File: src/rtl/pulse_gen_pkg.sv
// -----------------------------------------------------------------------------
// pulse_gen_pkg
// Shared constants and encodings for the multi-channel pulse generator.
//   mode_e     : channel operating mode (periodic / one-shot)
//   state_e    : per-channel FSM state encoding
//   MIN_PERIOD : smallest legal period; shorter requests are raised to this
// The per-channel config record {period, width, mode} is sized by CNT_W and is
// therefore declared as ch_cfg_t inside pulse_gen_channel, built on mode_e.
// -----------------------------------------------------------------------------
package pulse_gen_pkg;

    typedef enum logic {
        MODE_PERIODIC = 1'b0,
        MODE_ONESHOT  = 1'b1
    } mode_e;

    typedef enum logic {
        ST_IDLE   = 1'b0,
        ST_ACTIVE = 1'b1
    } state_e;

    localparam int MIN_PERIOD = 2;

endpackage

File: src/rtl/pulse_generator_mc_if.sv
// -----------------------------------------------------------------------------
// pulse_generator_mc_if
// Configuration port of pulse_generator_mc (valid/ready transfer).
//   cfg_valid  : request from the master
//   cfg_ready  : accept from the generator; transfer on valid && ready
//   cfg_ch     : target channel
//   cfg_period : period P in cycles
//   cfg_width  : high width W in cycles
//   cfg_mode   : 0 = periodic, 1 = one-shot
// -----------------------------------------------------------------------------
interface pulse_generator_mc_if #(
    parameter int NUM_CH = 4,
    parameter int CNT_W  = 32
);
    localparam int CH_W = (NUM_CH > 1) ? $clog2(NUM_CH) : 1;

    logic             cfg_valid;
    logic             cfg_ready;
    logic [CH_W-1:0]  cfg_ch;
    logic [CNT_W-1:0] cfg_period;
    logic [CNT_W-1:0] cfg_width;
    logic             cfg_mode;

    modport master (
        output cfg_valid, cfg_ch, cfg_period, cfg_width, cfg_mode,
        input  cfg_ready
    );

    modport slave (
        input  cfg_valid, cfg_ch, cfg_period, cfg_width, cfg_mode,
        output cfg_ready
    );
endinterface

File: src/rtl/pulse_gen_channel.sv
// -----------------------------------------------------------------------------
// pulse_gen_channel
// One pulse channel: FSM, period counter, active config, shadow config and
// pending flag.
//   clk, rst        : clock, synchronous active-high reset
//   en, trig        : channel enable (level), one-shot start (level)
//   sync_in         : frame marker (only with PULSE_GEN_MC_SYNC_EN defined)
//   wr, wr_*        : already-clamped config write into the shadow register
//   pulse_out, busy : registered pulse, channel ACTIVE
//   pending         : shadow config waiting to be applied
//
//   state     | meaning
//   ----------+-------------------------------------------------------------
//   ST_IDLE   | counter parked at 0, output low, waiting for en (and trig)
//   ST_ACTIVE | counting 0..P-1, output high while cnt < W
// -----------------------------------------------------------------------------
module pulse_gen_channel
    import pulse_gen_pkg::*;
#(
    parameter int CNT_W          = 32,
    parameter int DEFAULT_PERIOD = 50_000_000
) (
    input  logic             clk,
    input  logic             rst,
    input  logic             en,
    input  logic             trig,
`ifdef PULSE_GEN_MC_SYNC_EN
    input  logic             sync_in,
`endif
    input  logic             wr,
    input  logic [CNT_W-1:0] wr_period,
    input  logic [CNT_W-1:0] wr_width,
    input  mode_e            wr_mode,
    output logic             pulse_out,
    output logic             busy,
    output logic             pending
);

    typedef struct packed {
        logic [CNT_W-1:0] period;
        logic [CNT_W-1:0] width;
        mode_e            mode;
    } ch_cfg_t;

    localparam ch_cfg_t CFG_RST = '{
        period: CNT_W'(DEFAULT_PERIOD),
        width:  CNT_W'(1),
        mode:   MODE_PERIODIC
    };

    state_e           state_q, state_d;
    logic [CNT_W-1:0] cnt_q, cnt_d;
    logic             pulse_q, pulse_d;
    logic             pending_q, pending_d;
    ch_cfg_t          act_q, act_d;
    ch_cfg_t          shd_q, shd_d;
    ch_cfg_t          nxt_cfg;
    logic             restart;

    always_comb begin
        state_d   = state_q;
        cnt_d     = cnt_q;
        pulse_d   = pulse_q;
        pending_d = pending_q;
        act_d     = act_q;
        shd_d     = shd_q;

        // Config that governs the next period to start.
        nxt_cfg = pending_q ? shd_q : act_q;

        restart = (state_q == ST_ACTIVE) && (cnt_q == act_q.period - CNT_W'(1));
`ifdef PULSE_GEN_MC_SYNC_EN
        // Frame marker forces a boundary on running periodic channels.
        if (sync_in && (state_q == ST_ACTIVE) && (act_q.mode == MODE_PERIODIC)) begin
            restart = 1'b1;
        end
`endif

        if (!en) begin
            state_d = ST_IDLE;
            cnt_d   = '0;
            pulse_d = 1'b0;
            if ((state_q == ST_IDLE) && pending_q) begin
                act_d     = shd_q;
                pending_d = 1'b0;
            end
        end else if (state_q == ST_IDLE) begin
            act_d     = nxt_cfg;
            pending_d = 1'b0;
            if ((nxt_cfg.mode == MODE_PERIODIC) || trig) begin
                state_d = ST_ACTIVE;
                cnt_d   = '0;
                pulse_d = (nxt_cfg.width != '0);
            end
        end else if (restart) begin
            act_d     = nxt_cfg;
            pending_d = 1'b0;
            cnt_d     = '0;
            // A finished one-shot, or a switch to one-shot, parks in IDLE.
            if ((act_q.mode == MODE_ONESHOT) || (nxt_cfg.mode == MODE_ONESHOT)) begin
                state_d = ST_IDLE;
                pulse_d = 1'b0;
            end else begin
                pulse_d = (nxt_cfg.width != '0);
            end
        end else begin
            cnt_d   = cnt_q + CNT_W'(1);
            pulse_d = (cnt_q + CNT_W'(1)) < act_q.width;
        end

        // Writes only arrive while pending is clear, so they never race an
        // apply; a write on a boundary cycle waits for the following one.
        if (wr) begin
            shd_d     = '{period: wr_period, width: wr_width, mode: wr_mode};
            pending_d = 1'b1;
        end
    end

    always_ff @(posedge clk) begin
        if (rst) begin
            state_q   <= ST_IDLE;
            cnt_q     <= '0;
            pulse_q   <= 1'b0;
            pending_q <= 1'b0;
            act_q     <= CFG_RST;
            shd_q     <= CFG_RST;
        end else begin
            state_q   <= state_d;
            cnt_q     <= cnt_d;
            pulse_q   <= pulse_d;
            pending_q <= pending_d;
            act_q     <= act_d;
            shd_q     <= shd_d;
        end
    end

    assign pulse_out = pulse_q;
    assign busy      = (state_q == ST_ACTIVE);
    assign pending   = pending_q;

endmodule

File: src/rtl/pulse_generator_mc.sv
// -----------------------------------------------------------------------------
// pulse_generator_mc
// Multi-channel programmable pulse / strobe generator.
//   clk, rst  : clock, synchronous active-high reset
//   cfg       : pulse_generator_mc_if.slave config port (valid/ready)
//   ch_en     : per-channel enable (level)
//   trig      : per-channel one-shot start (level, sampled)
//   sync_in   : frame marker, present only when PULSE_GEN_MC_SYNC_EN is defined
//   pulse_out : registered pulse outputs
//   busy      : channel ACTIVE
// Optional feature macro: PULSE_GEN_MC_SYNC_EN (phase-align periodic channels).
// -----------------------------------------------------------------------------
module pulse_generator_mc
    import pulse_gen_pkg::*;
#(
    parameter int NUM_CH         = 4,
    parameter int CNT_W          = 32,
    parameter int DEFAULT_PERIOD = 50_000_000
) (
    input  logic                clk,
    input  logic                rst,
    pulse_generator_mc_if.slave cfg,
    input  logic [NUM_CH-1:0]   ch_en,
    input  logic [NUM_CH-1:0]   trig,
`ifdef PULSE_GEN_MC_SYNC_EN
    input  logic                sync_in,
`endif
    output logic [NUM_CH-1:0]   pulse_out,
    output logic [NUM_CH-1:0]   busy
);

    localparam int CH_W = (NUM_CH > 1) ? $clog2(NUM_CH) : 1;

    logic [NUM_CH-1:0]    pending;
    logic [2**CH_W-1:0]   pending_ext;
    logic                 xfer;
    logic [CNT_W-1:0]     clp_period;
    logic [CNT_W-1:0]     clp_width;

    // Unused channel codes read as "not pending": accepted and dropped.
    always_comb begin
        pending_ext               = '0;
        pending_ext[NUM_CH-1:0]   = pending;
    end

    assign cfg.cfg_ready = ~pending_ext[cfg.cfg_ch];
    assign xfer          = cfg.cfg_valid && cfg.cfg_ready;

    always_comb begin
        clp_period = (cfg.cfg_period < CNT_W'(MIN_PERIOD)) ? CNT_W'(MIN_PERIOD) : cfg.cfg_period;
        clp_width  = (cfg.cfg_width >= clp_period) ? (clp_period - CNT_W'(1)) : cfg.cfg_width;
    end

    for (genvar i = 0; i < NUM_CH; i++) begin : g_ch
        pulse_gen_channel #(
            .CNT_W          (CNT_W),
            .DEFAULT_PERIOD (DEFAULT_PERIOD)
        ) u_ch (
            .clk       (clk),
            .rst       (rst),
            .en        (ch_en[i]),
            .trig      (trig[i]),
`ifdef PULSE_GEN_MC_SYNC_EN
            .sync_in   (sync_in),
`endif
            .wr        (xfer && (cfg.cfg_ch == CH_W'(i))),
            .wr_period (clp_period),
            .wr_width  (clp_width),
            .wr_mode   (mode_e'(cfg.cfg_mode)),
            .pulse_out (pulse_out[i]),
            .busy      (busy[i]),
            .pending   (pending[i])
        );
    end

endmodule

File: src/flat_wrapper.sv
// flat-port wrapper written by rule: the top's interface ports become plain ports
module pulse_generator_mc_flat import pulse_gen_pkg::*;
#(
    parameter int NUM_CH         = 4,
    parameter int CNT_W          = 32,
    parameter int DEFAULT_PERIOD = 50_000_000
)
  (clk, rst, ch_en, trig, pulse_out, busy, cfg_cfg_valid, cfg_cfg_ch, cfg_cfg_period, cfg_cfg_width, cfg_cfg_mode, cfg_cfg_ready);
  pulse_generator_mc_if #(.NUM_CH(NUM_CH), .CNT_W(CNT_W)) cfg_i ();
  input  logic clk;
  input  logic rst;
  input  logic [NUM_CH-1:0] ch_en;
  input  logic [NUM_CH-1:0] trig;
  output logic [NUM_CH-1:0] pulse_out;
  output logic [NUM_CH-1:0] busy;
  input wire logic [$bits(cfg_i.cfg_valid)-1:0] cfg_cfg_valid;
  input wire logic [$bits(cfg_i.cfg_ch)-1:0] cfg_cfg_ch;
  input wire logic [$bits(cfg_i.cfg_period)-1:0] cfg_cfg_period;
  input wire logic [$bits(cfg_i.cfg_width)-1:0] cfg_cfg_width;
  input wire logic [$bits(cfg_i.cfg_mode)-1:0] cfg_cfg_mode;
  output wire logic [$bits(cfg_i.cfg_ready)-1:0] cfg_cfg_ready;
  assign cfg_i.cfg_valid = cfg_cfg_valid;
  assign cfg_i.cfg_ch = cfg_cfg_ch;
  assign cfg_i.cfg_period = cfg_cfg_period;
  assign cfg_i.cfg_width = cfg_cfg_width;
  assign cfg_i.cfg_mode = cfg_cfg_mode;
  assign cfg_cfg_ready = cfg_i.cfg_ready;
  pulse_generator_mc #(.NUM_CH(NUM_CH), .CNT_W(CNT_W), .DEFAULT_PERIOD(DEFAULT_PERIOD)) u_core (.clk(clk), .rst(rst), .cfg(cfg_i), .ch_en(ch_en), .trig(trig), .pulse_out(pulse_out), .busy(busy));
endmodule
File: config.mk
export PLATFORM = ihp-sg13g2
export DESIGN_NAME = pulse_generator_mc_flat
export DESIGN_NICKNAME = d
export VERILOG_FILES = /design/src/rtl/pulse_gen_pkg.sv /design/src/rtl/pulse_generator_mc_if.sv /design/src/rtl/pulse_gen_channel.sv /design/src/rtl/pulse_generator_mc.sv /design/src/flat_wrapper.sv
export SDC_FILE = /design/constraint.sdc
export NUM_CORES = 2
export LEC_CHECK = 0
export ABC_AREA = 1
export BUFFER_PORTS_ARGS = -buffer_cell sg13g2_buf_2
export CORE_AREA = 17 17 510 513
export CTS_BUF_LIST = sg13g2_buf_4 sg13g2_buf_8
export DETAILED_ROUTE_END_ITERATION = 7
export DIE_AREA = 0 0 527 530
export PLACE_DENSITY = 0.4
export SLEW_MARGIN = 30
export SYNTH_ARGS = -nofsm -noshare
export SYNTH_HDL_FRONTEND = slang
export SYNTH_SLANG_ARGS = --single-unit
File: constraint.sdc
create_clock -name clk -period 3.9 [get_ports clk]
set_clock_uncertainty 0.1 [all_clocks]
set_input_delay 0.78 -clock clk [delete_from_list [all_inputs] [get_ports clk]]
set_output_delay 0.78 -clock clk [all_outputs]
set_load 0.005 [all_outputs]
# Yosys cells after proc, flatten, opt, wreduce, memory -nomap -nowiden
# Index checks and enable logic that the tools add are counted.
# word_totals
memories,0
latchBits,0
ff_bits,660
inputBits,78
ramBits,0
word_cells,222
romBits,0
out_inout_bits,9
# classes
div_mod_pow,0
addsub,9
eq_ne,15
order_cmp,7
multipliers,0
n_reduce_logical,50
shifts,0
mux,88
bitwise,13
# op_table
op,n
$mux W65,20
$mux W32,14
$sub A32 B1 Y32 const B,5
$add A32 B1 Y32 const B,4
$eq A32 B32 Y1,4
$lt A32 B32 Y1,4
$reduce_bool A32 Y1,4
$mux W1,53
$ge A32 B32 Y1,1
$lt A32 B2 Y1 const B,1
$ne A4 B3 Y1 const B,4
$reduce_and A2 Y1,8
$reduce_bool A2 Y1,8
$logic_and A1 B1 Y1,13
$not A1 Y1,13
$ne A3 B2 Y1 const B,4
$reduce_bool A3 Y1,4
$logic_or A1 B1 Y1,8
$reduce_or A2 Y1,4
$eq A2 B2 Y1 const B,2
$lt A2 B3 Y1 const B,1
$bmux W1 S2,1
$eq A2 B1 Y1 const B,1
$logic_not A2 Y1,1

# Longest topological paths before layout
# logic_depth
word_depth,7
depth_mapped,40
depth_no_buf,39

# Hierarchy
# From an unflattened synthesis, not the netlist that was laid out.
# unflattened
hier_cells,5485
area_unflattened_um2,72756.9
# modules_own_cells
module,area_each_um2,cells_per_inst,n_inst
pulse_gen_channel,17303.4,1267,4
pulse_generator_mc,3543.1,417,1

# Worst setup path after synthesis
# Ideal clock, no wire load.
# synth_timing
path_kind,flip-flop to flip-flop
startpoint,reg u_core.g_ch[0].u_ch.act_q[33] (netlist bit)
endpoint,reg u_core.g_ch[0].u_ch.act_q[57] (netlist bit)
t_arrival_ps,3120
n_path_buf,7
stages_incl_launch_ff,34
setup_slack_ps,552
required_ps,3672
cell_sequence,dfrbpq_1 > nor2_2 > nand3_1 > nor2_2 > nand4_1 > or2_1 > nor2_2 > nand3_1 > nor2_2 > nand3_1 > buf_4 > nor3_2 > nand3_1 > buf_4 > nor3_2 > nand3_1 > buf_4 > nor3_2 > nand4_1 > buf_2 > nor2_2 > inv_2 > nand3_1 > nand2_2 > nor2_2 > nand3_1 > buf_4 > nand2_2 > nand2_2 > nor2_2 > buf_16 > buf_16 > nor2_2 > nor3_2
# synth_between
elab_chain_len,5
# synth_rtl
item,line,rtl
"start, declared",pulse_gen_channel.sv:55,"ch_cfg_t act_q, act_d;"
"start signal, assigned",pulse_gen_channel.sv:132,act_q <= act_d;
$sub A32 B1 Y32,pulse_gen_channel.sv:71,restart = (state_q == ST_ACTIVE) && (cnt_q == act_q.period - CNT_W'(1));
$eq A32 B32 Y1,pulse_gen_channel.sv:71,
$logic_and A1 B1 Y1,pulse_gen_channel.sv:71,
$ne A3 B2 Y1 (no line),-,
$reduce_and A2 Y1 (no line),-,
# No other way between the ends.
# A chain may end at the register's enable or synchronous reset.

# Worst setup path in the final report
# layout_timing
startpoint,in cfg_cfg_period[11]
endpoint,reg u_core.g_ch[1].u_ch.shd_q[6] (netlist bit)
# layout_between
elab_chain_len,4
word_cells_on_any_way,5
cone_classes,add/sub (1); order compare (2); mux (2)
# layout_rtl
item,line,rtl
"start, declared",flat_wrapper.sv:18,input wire logic [$bits(cfg_i.cfg_period)-1:0] cfg_cfg_period;
$lt A32 B2 Y1,pulse_generator_mc.sv:50,clp_period = (cfg.cfg_period < CNT_W'(MIN_PERIOD)) ? CNT_W'(MIN_PERIOD) : cfg.cfg_period;
$mux W32 (*),pulse_generator_mc.sv:50,
$sub A32 B1 Y32 / $ge A32 B32 Y1 (equally long branches),pulse_generator_mc.sv:51,clp_width = (cfg.cfg_width >= clp_period) ? (clp_period - CNT_W'(1)) : cfg.cfg_width;
$mux W32 (*),pulse_generator_mc.sv:51,
"end signal, assigned",pulse_gen_channel.sv:126,shd_q <= CFG_RST;
"end signal, assigned",pulse_gen_channel.sv:133,shd_q <= shd_d;
"end, declared",pulse_gen_channel.sv:56,"ch_cfg_t shd_q, shd_d;"
# Every way passes the cells marked *; elsewhere a longest branch is shown, timed or not.

==> run_results.csv <==
group,metric,value,unit
run_status,status,"finished, violations left",
run_status,violations,"max-fanout violations",
timing,rsz0062_at_grt,"true",
worst_setup_path,crit_required,4.09,ns
detailed_routing,drtAntennaViolNets,0,
finish,drive_gt1_frac,0.122,
worst_setup_path,end_kind,"register",
yosys,synth_cells,5239,
clock_network,cts_tree,"done",
yosys,yosysWarnings,1,
yosys,synth.distinct_cells,36,
floorplan,num_rows,130,
worst_setup_path,cp_max_fo,8,
timing,slew_headroom,0.781,
finish,fin_util,0.350,
yosys,synth_comb_area_leader,"simple AND/OR/NAND/NOR gates",
clock_network,cts.reportedPaths.clkPinSlew,0.03,ns
global_routing,globalRouteTotalUtil,0.0886,
global_routing,grt_pass1_vias,36400,
floorplan,initial_core_util,0.299,
floorplan,nWellTaps,0,
yosys,synth-simple-area-share,0.279,
pwr,powerDensity,176,nW/um2
timing,hold_viol,0,
worst_setup_path,critPathKind,"primary input to register",
clock_network,cts_buffers,101,
placement,portBuffers,86,
worst_setup_path,cp.arrival,3.98,ns
yosys,ys.flop_type,"dfrbpq_1",
detailed_routing,via_per_inst,5.61,
timing,period_needed,3.79,ns
placement,place_congestion,0.488,
finish,area_delta_synth_final,17.1,%
clock_network,clkLatencyLatePin,0.42,ns
floorplan,dieHeight,530,um
global_routing,grt_max_degree,17,
timing,fin_tns_setup,0,ns
finish,n_antenna_cell,0,
timing,timing.final.crit_share,0.971,
global_routing,antenna_found_initial,10,
floorplan,fp.dieW,527,um
detailed_routing,drt_iter0_markers,1768,
floorplan,boundaryPins,87,
worst_setup_path,cp-start-kind,"primary input",
clock_network,root_buffer,"buf_8",
finish,nNetsFinal,6393,
yosys,yosys_register_bits,660,
timing,timing.fmax,264,MHz
yosys,syn-cell-area,72400,um2
yosys,synth_compound_area_frac,0.123,
global_routing,grt_pass1_wl,280000,um
clock_network,hold_buffers,0,
placement,dp_hpwl,158000,um
detailed_routing,vias,35500,
floorplan,core_region_area,242000,um2
global_routing,grt_remaining_overflow,0,
pwr,ir_drop,11.6,mV
floorplan,fp.dieArea,279000,um2
pwr,p_leak,10100,nW
job,max_cap_viol_count,0,
timing,tightest_slew,0.549,ns
yosys,synth_mux_area_frac,0.000251,
timing,final-max-slew-violation-count,0,
yosys,synth_xor_area_frac,0.0459,
detailed_routing,wl,195000,um
clock_network,numClockSinks,660,
clock_network,clockBufferDepth,3,
yosys,syn-mean-instance-area,13.8,um2
detailed_routing,firstDrtPassIters,5,
detailed_routing,route.detailed.drc,0,
timing,drv_fanout,1,
clock_network,cts_max_level,4,
detailed_routing,routedWlPerCell,30.8,um
yosys,ys_seq_area_frac,0.446,
timing,setup_violations,0,
worst_hold_path,hold_class,"register to register",
[repair_timing]
action,CTS,global route
setup endpoints to repair,0,427
setup buffers,0,94
gates resized for setup,0,364
[per-stage QoR]
step | power [mW] | hold slack [ns] | instances | cell area [um2] | worst slack, ns
after floorplan | 10.3 | 0.163 | 5898 | 77200 | 0.552
after global placement | 10.8 | 0.180 | 6119 | 78800 | -0.366
after detailed placement | 10.8 | 0.180 | 6119 | 78800 | -0.365
after CTS | 14.9 | 0.192 | 6241 | 81600 | 0.0690
after global routing | 15.4 | 0.204 | 6334 | 84800 | -0.259
final | 14.9 | 0.192 | 6334 | 84800 | 0.115
[logic make-up after synthesis]
logic type | count (synthesis)
buffers and inverters | 1034
flip-flops | 660
AO/OA/AOI/OAI | 942
AND/OR/NAND/NOR | 2372
XOR/XNOR | 229
multiplexers | 1
other | 1
[final cells by class]
| class | count | area [um2] |
|---|---|---|
| Tie cell | 660 | 4790 |
| Inverter | 524 | 2880 |
| Fill cell | 16200 | 157000 |
| Clock buffer | 113 | 2670 |
| Timing Repair Buffer | 824 | 8880 |
| Multi-Input combinational cell | 3544 | 33200 |
| Sequential cell | 660 | 32300 |
| Clock inverter | 9 | 54.4 |
[cell usage after synthesis, types with 2 or more instances]
library cell    n  area share
nand2_1       899       0.090
dfrbpq_1      660        0.45
inv_1         520       0.039
nor2_1        493       0.049
a21oi_1       455       0.057
buf_1         397       0.040
o21ai_1       351       0.044
nand3_1       320       0.040
xnor2_1       202       0.040
nand4_1       197       0.030
nor2_2        102       0.015
nor3_1         79      0.0099
a22oi_1        71       0.011
nand2b_1       65      0.0081
nor3_2         62       0.014
a21o_1         59       0.010
buf_2          50      0.0063
nor2b_1        43      0.0054
nor4_1         43      0.0065
buf_4          28      0.0056
buf_8          27      0.0088
xor2_1         27      0.0054
nand3b_1       22      0.0039
nand2_2        21      0.0032
and2_1         17      0.0021
buf_16          8      0.0050
a21oi_2         4     0.00080
inv_2           4     0.00040
nor2b_2         3     0.00053
or2_1           3     0.00038
a221oi_1        2     0.00040
[flip-flops by register name, indices dropped and copies added, names as in the netlist]
name / flops
u_core.g_ch.u_ch.act_q: 260
u_core.g_ch.u_ch.cnt_q: 128
u_core.g_ch.u_ch.pulse_out: 4
u_core.g_ch.u_ch.busy: 4
u_core.g_ch.u_ch.pending: 4
u_core.g_ch.u_ch.shd_q: 260
[report_power, final]
group          switching, mW  internal (mW)  total (mW)
Clock                   1.92           2.14        4.06
Combinational          0.881          0.496        1.38
Sequential             0.148           9.31        9.46
Total                   2.94           11.9        14.9
[worst max-delay path: stages]
cell and delay (ns):
buf_2 0.06, nor2_1 0.08, inv_1 0.05, nor4_2 0.27, nand4_1 0.20, buf_2 0.15, nor3_1 0.30, nand2_1 0.14
nand2_1 0.07, buf_1 0.11, inv_1 0.05, a22oi_1 0.07, a21o_1 0.12, o21ai_1 0.05, nand3_1 0.05, nand3b_1 0.12
nand4_1 0.07, nand4_1 0.17, nand2_1 0.07, nand2_1 0.14, buf_2 0.17, buf_1 0.15, o21ai_1 0.26, buf_1 0.18
a21oi_1 0.09
[cells in the final DEF (no fill, tap or decap), types with 2 or more instances in the layout]
master and instances:
a21oi_1 435, nor4_1 42, a22oi_1 71, xor2_1 27, nor2b_1 43, nor3_1 63, nand3b_1 22, a221oi_1 2
inv_2 8, dfrbpq_2 5, nor2_2 181, tiehi 660, nand2_1 844, o21ai_1 351, or2_1 3, buf_4 23
buf_1 547, dfrbpq_1 655, nor3_2 78, xnor2_1 202, buf_8 172, nand3_1 320, nand2b_1 65, buf_2 156
a21o_1 59, buf_16 39, nor2_1 414, a21oi_2 24, nor4_2 2, nand2_2 76, and2_1 17, nand4_1 197
nor2b_2 3, inv_1 523
[path summary, 6_finish.rpt]
| path | start | to | slack [ns] | cells after the start |
|---|---|---|---|---|
| worst min register to register | u_core.g_ch[3].u_ch.shd_q[62] | u_core.g_ch[3].u_ch.act_q[62] | 0.19 | 2 |
| worst max register to register | u_core.g_ch[3].u_ch.act_q[34] | u_core.g_ch[3].u_ch.act_q[50] | 0.17 | 31 |
| worst min-delay path | u_core.g_ch[3].u_ch.shd_q[62] | u_core.g_ch[3].u_ch.act_q[62] | 0.19 | 2 |
| worst max-delay path | cfg_cfg_period[11] | u_core.g_ch[1].u_ch.shd_q[6] | 0.11 | 25 |
[routing by layer]
layer | GRT usage | wire length (um) | vias up
Metal1 | - | - | 19100
Metal2 | 0.203 | 98100 | 15900
Metal3 | 0.154 | 92100 | 511
Metal4 | 0.00230 | 4870 | 29
Metal5 | 0.0000360 | 238 | -
Power figures use the tool's default switching activity.
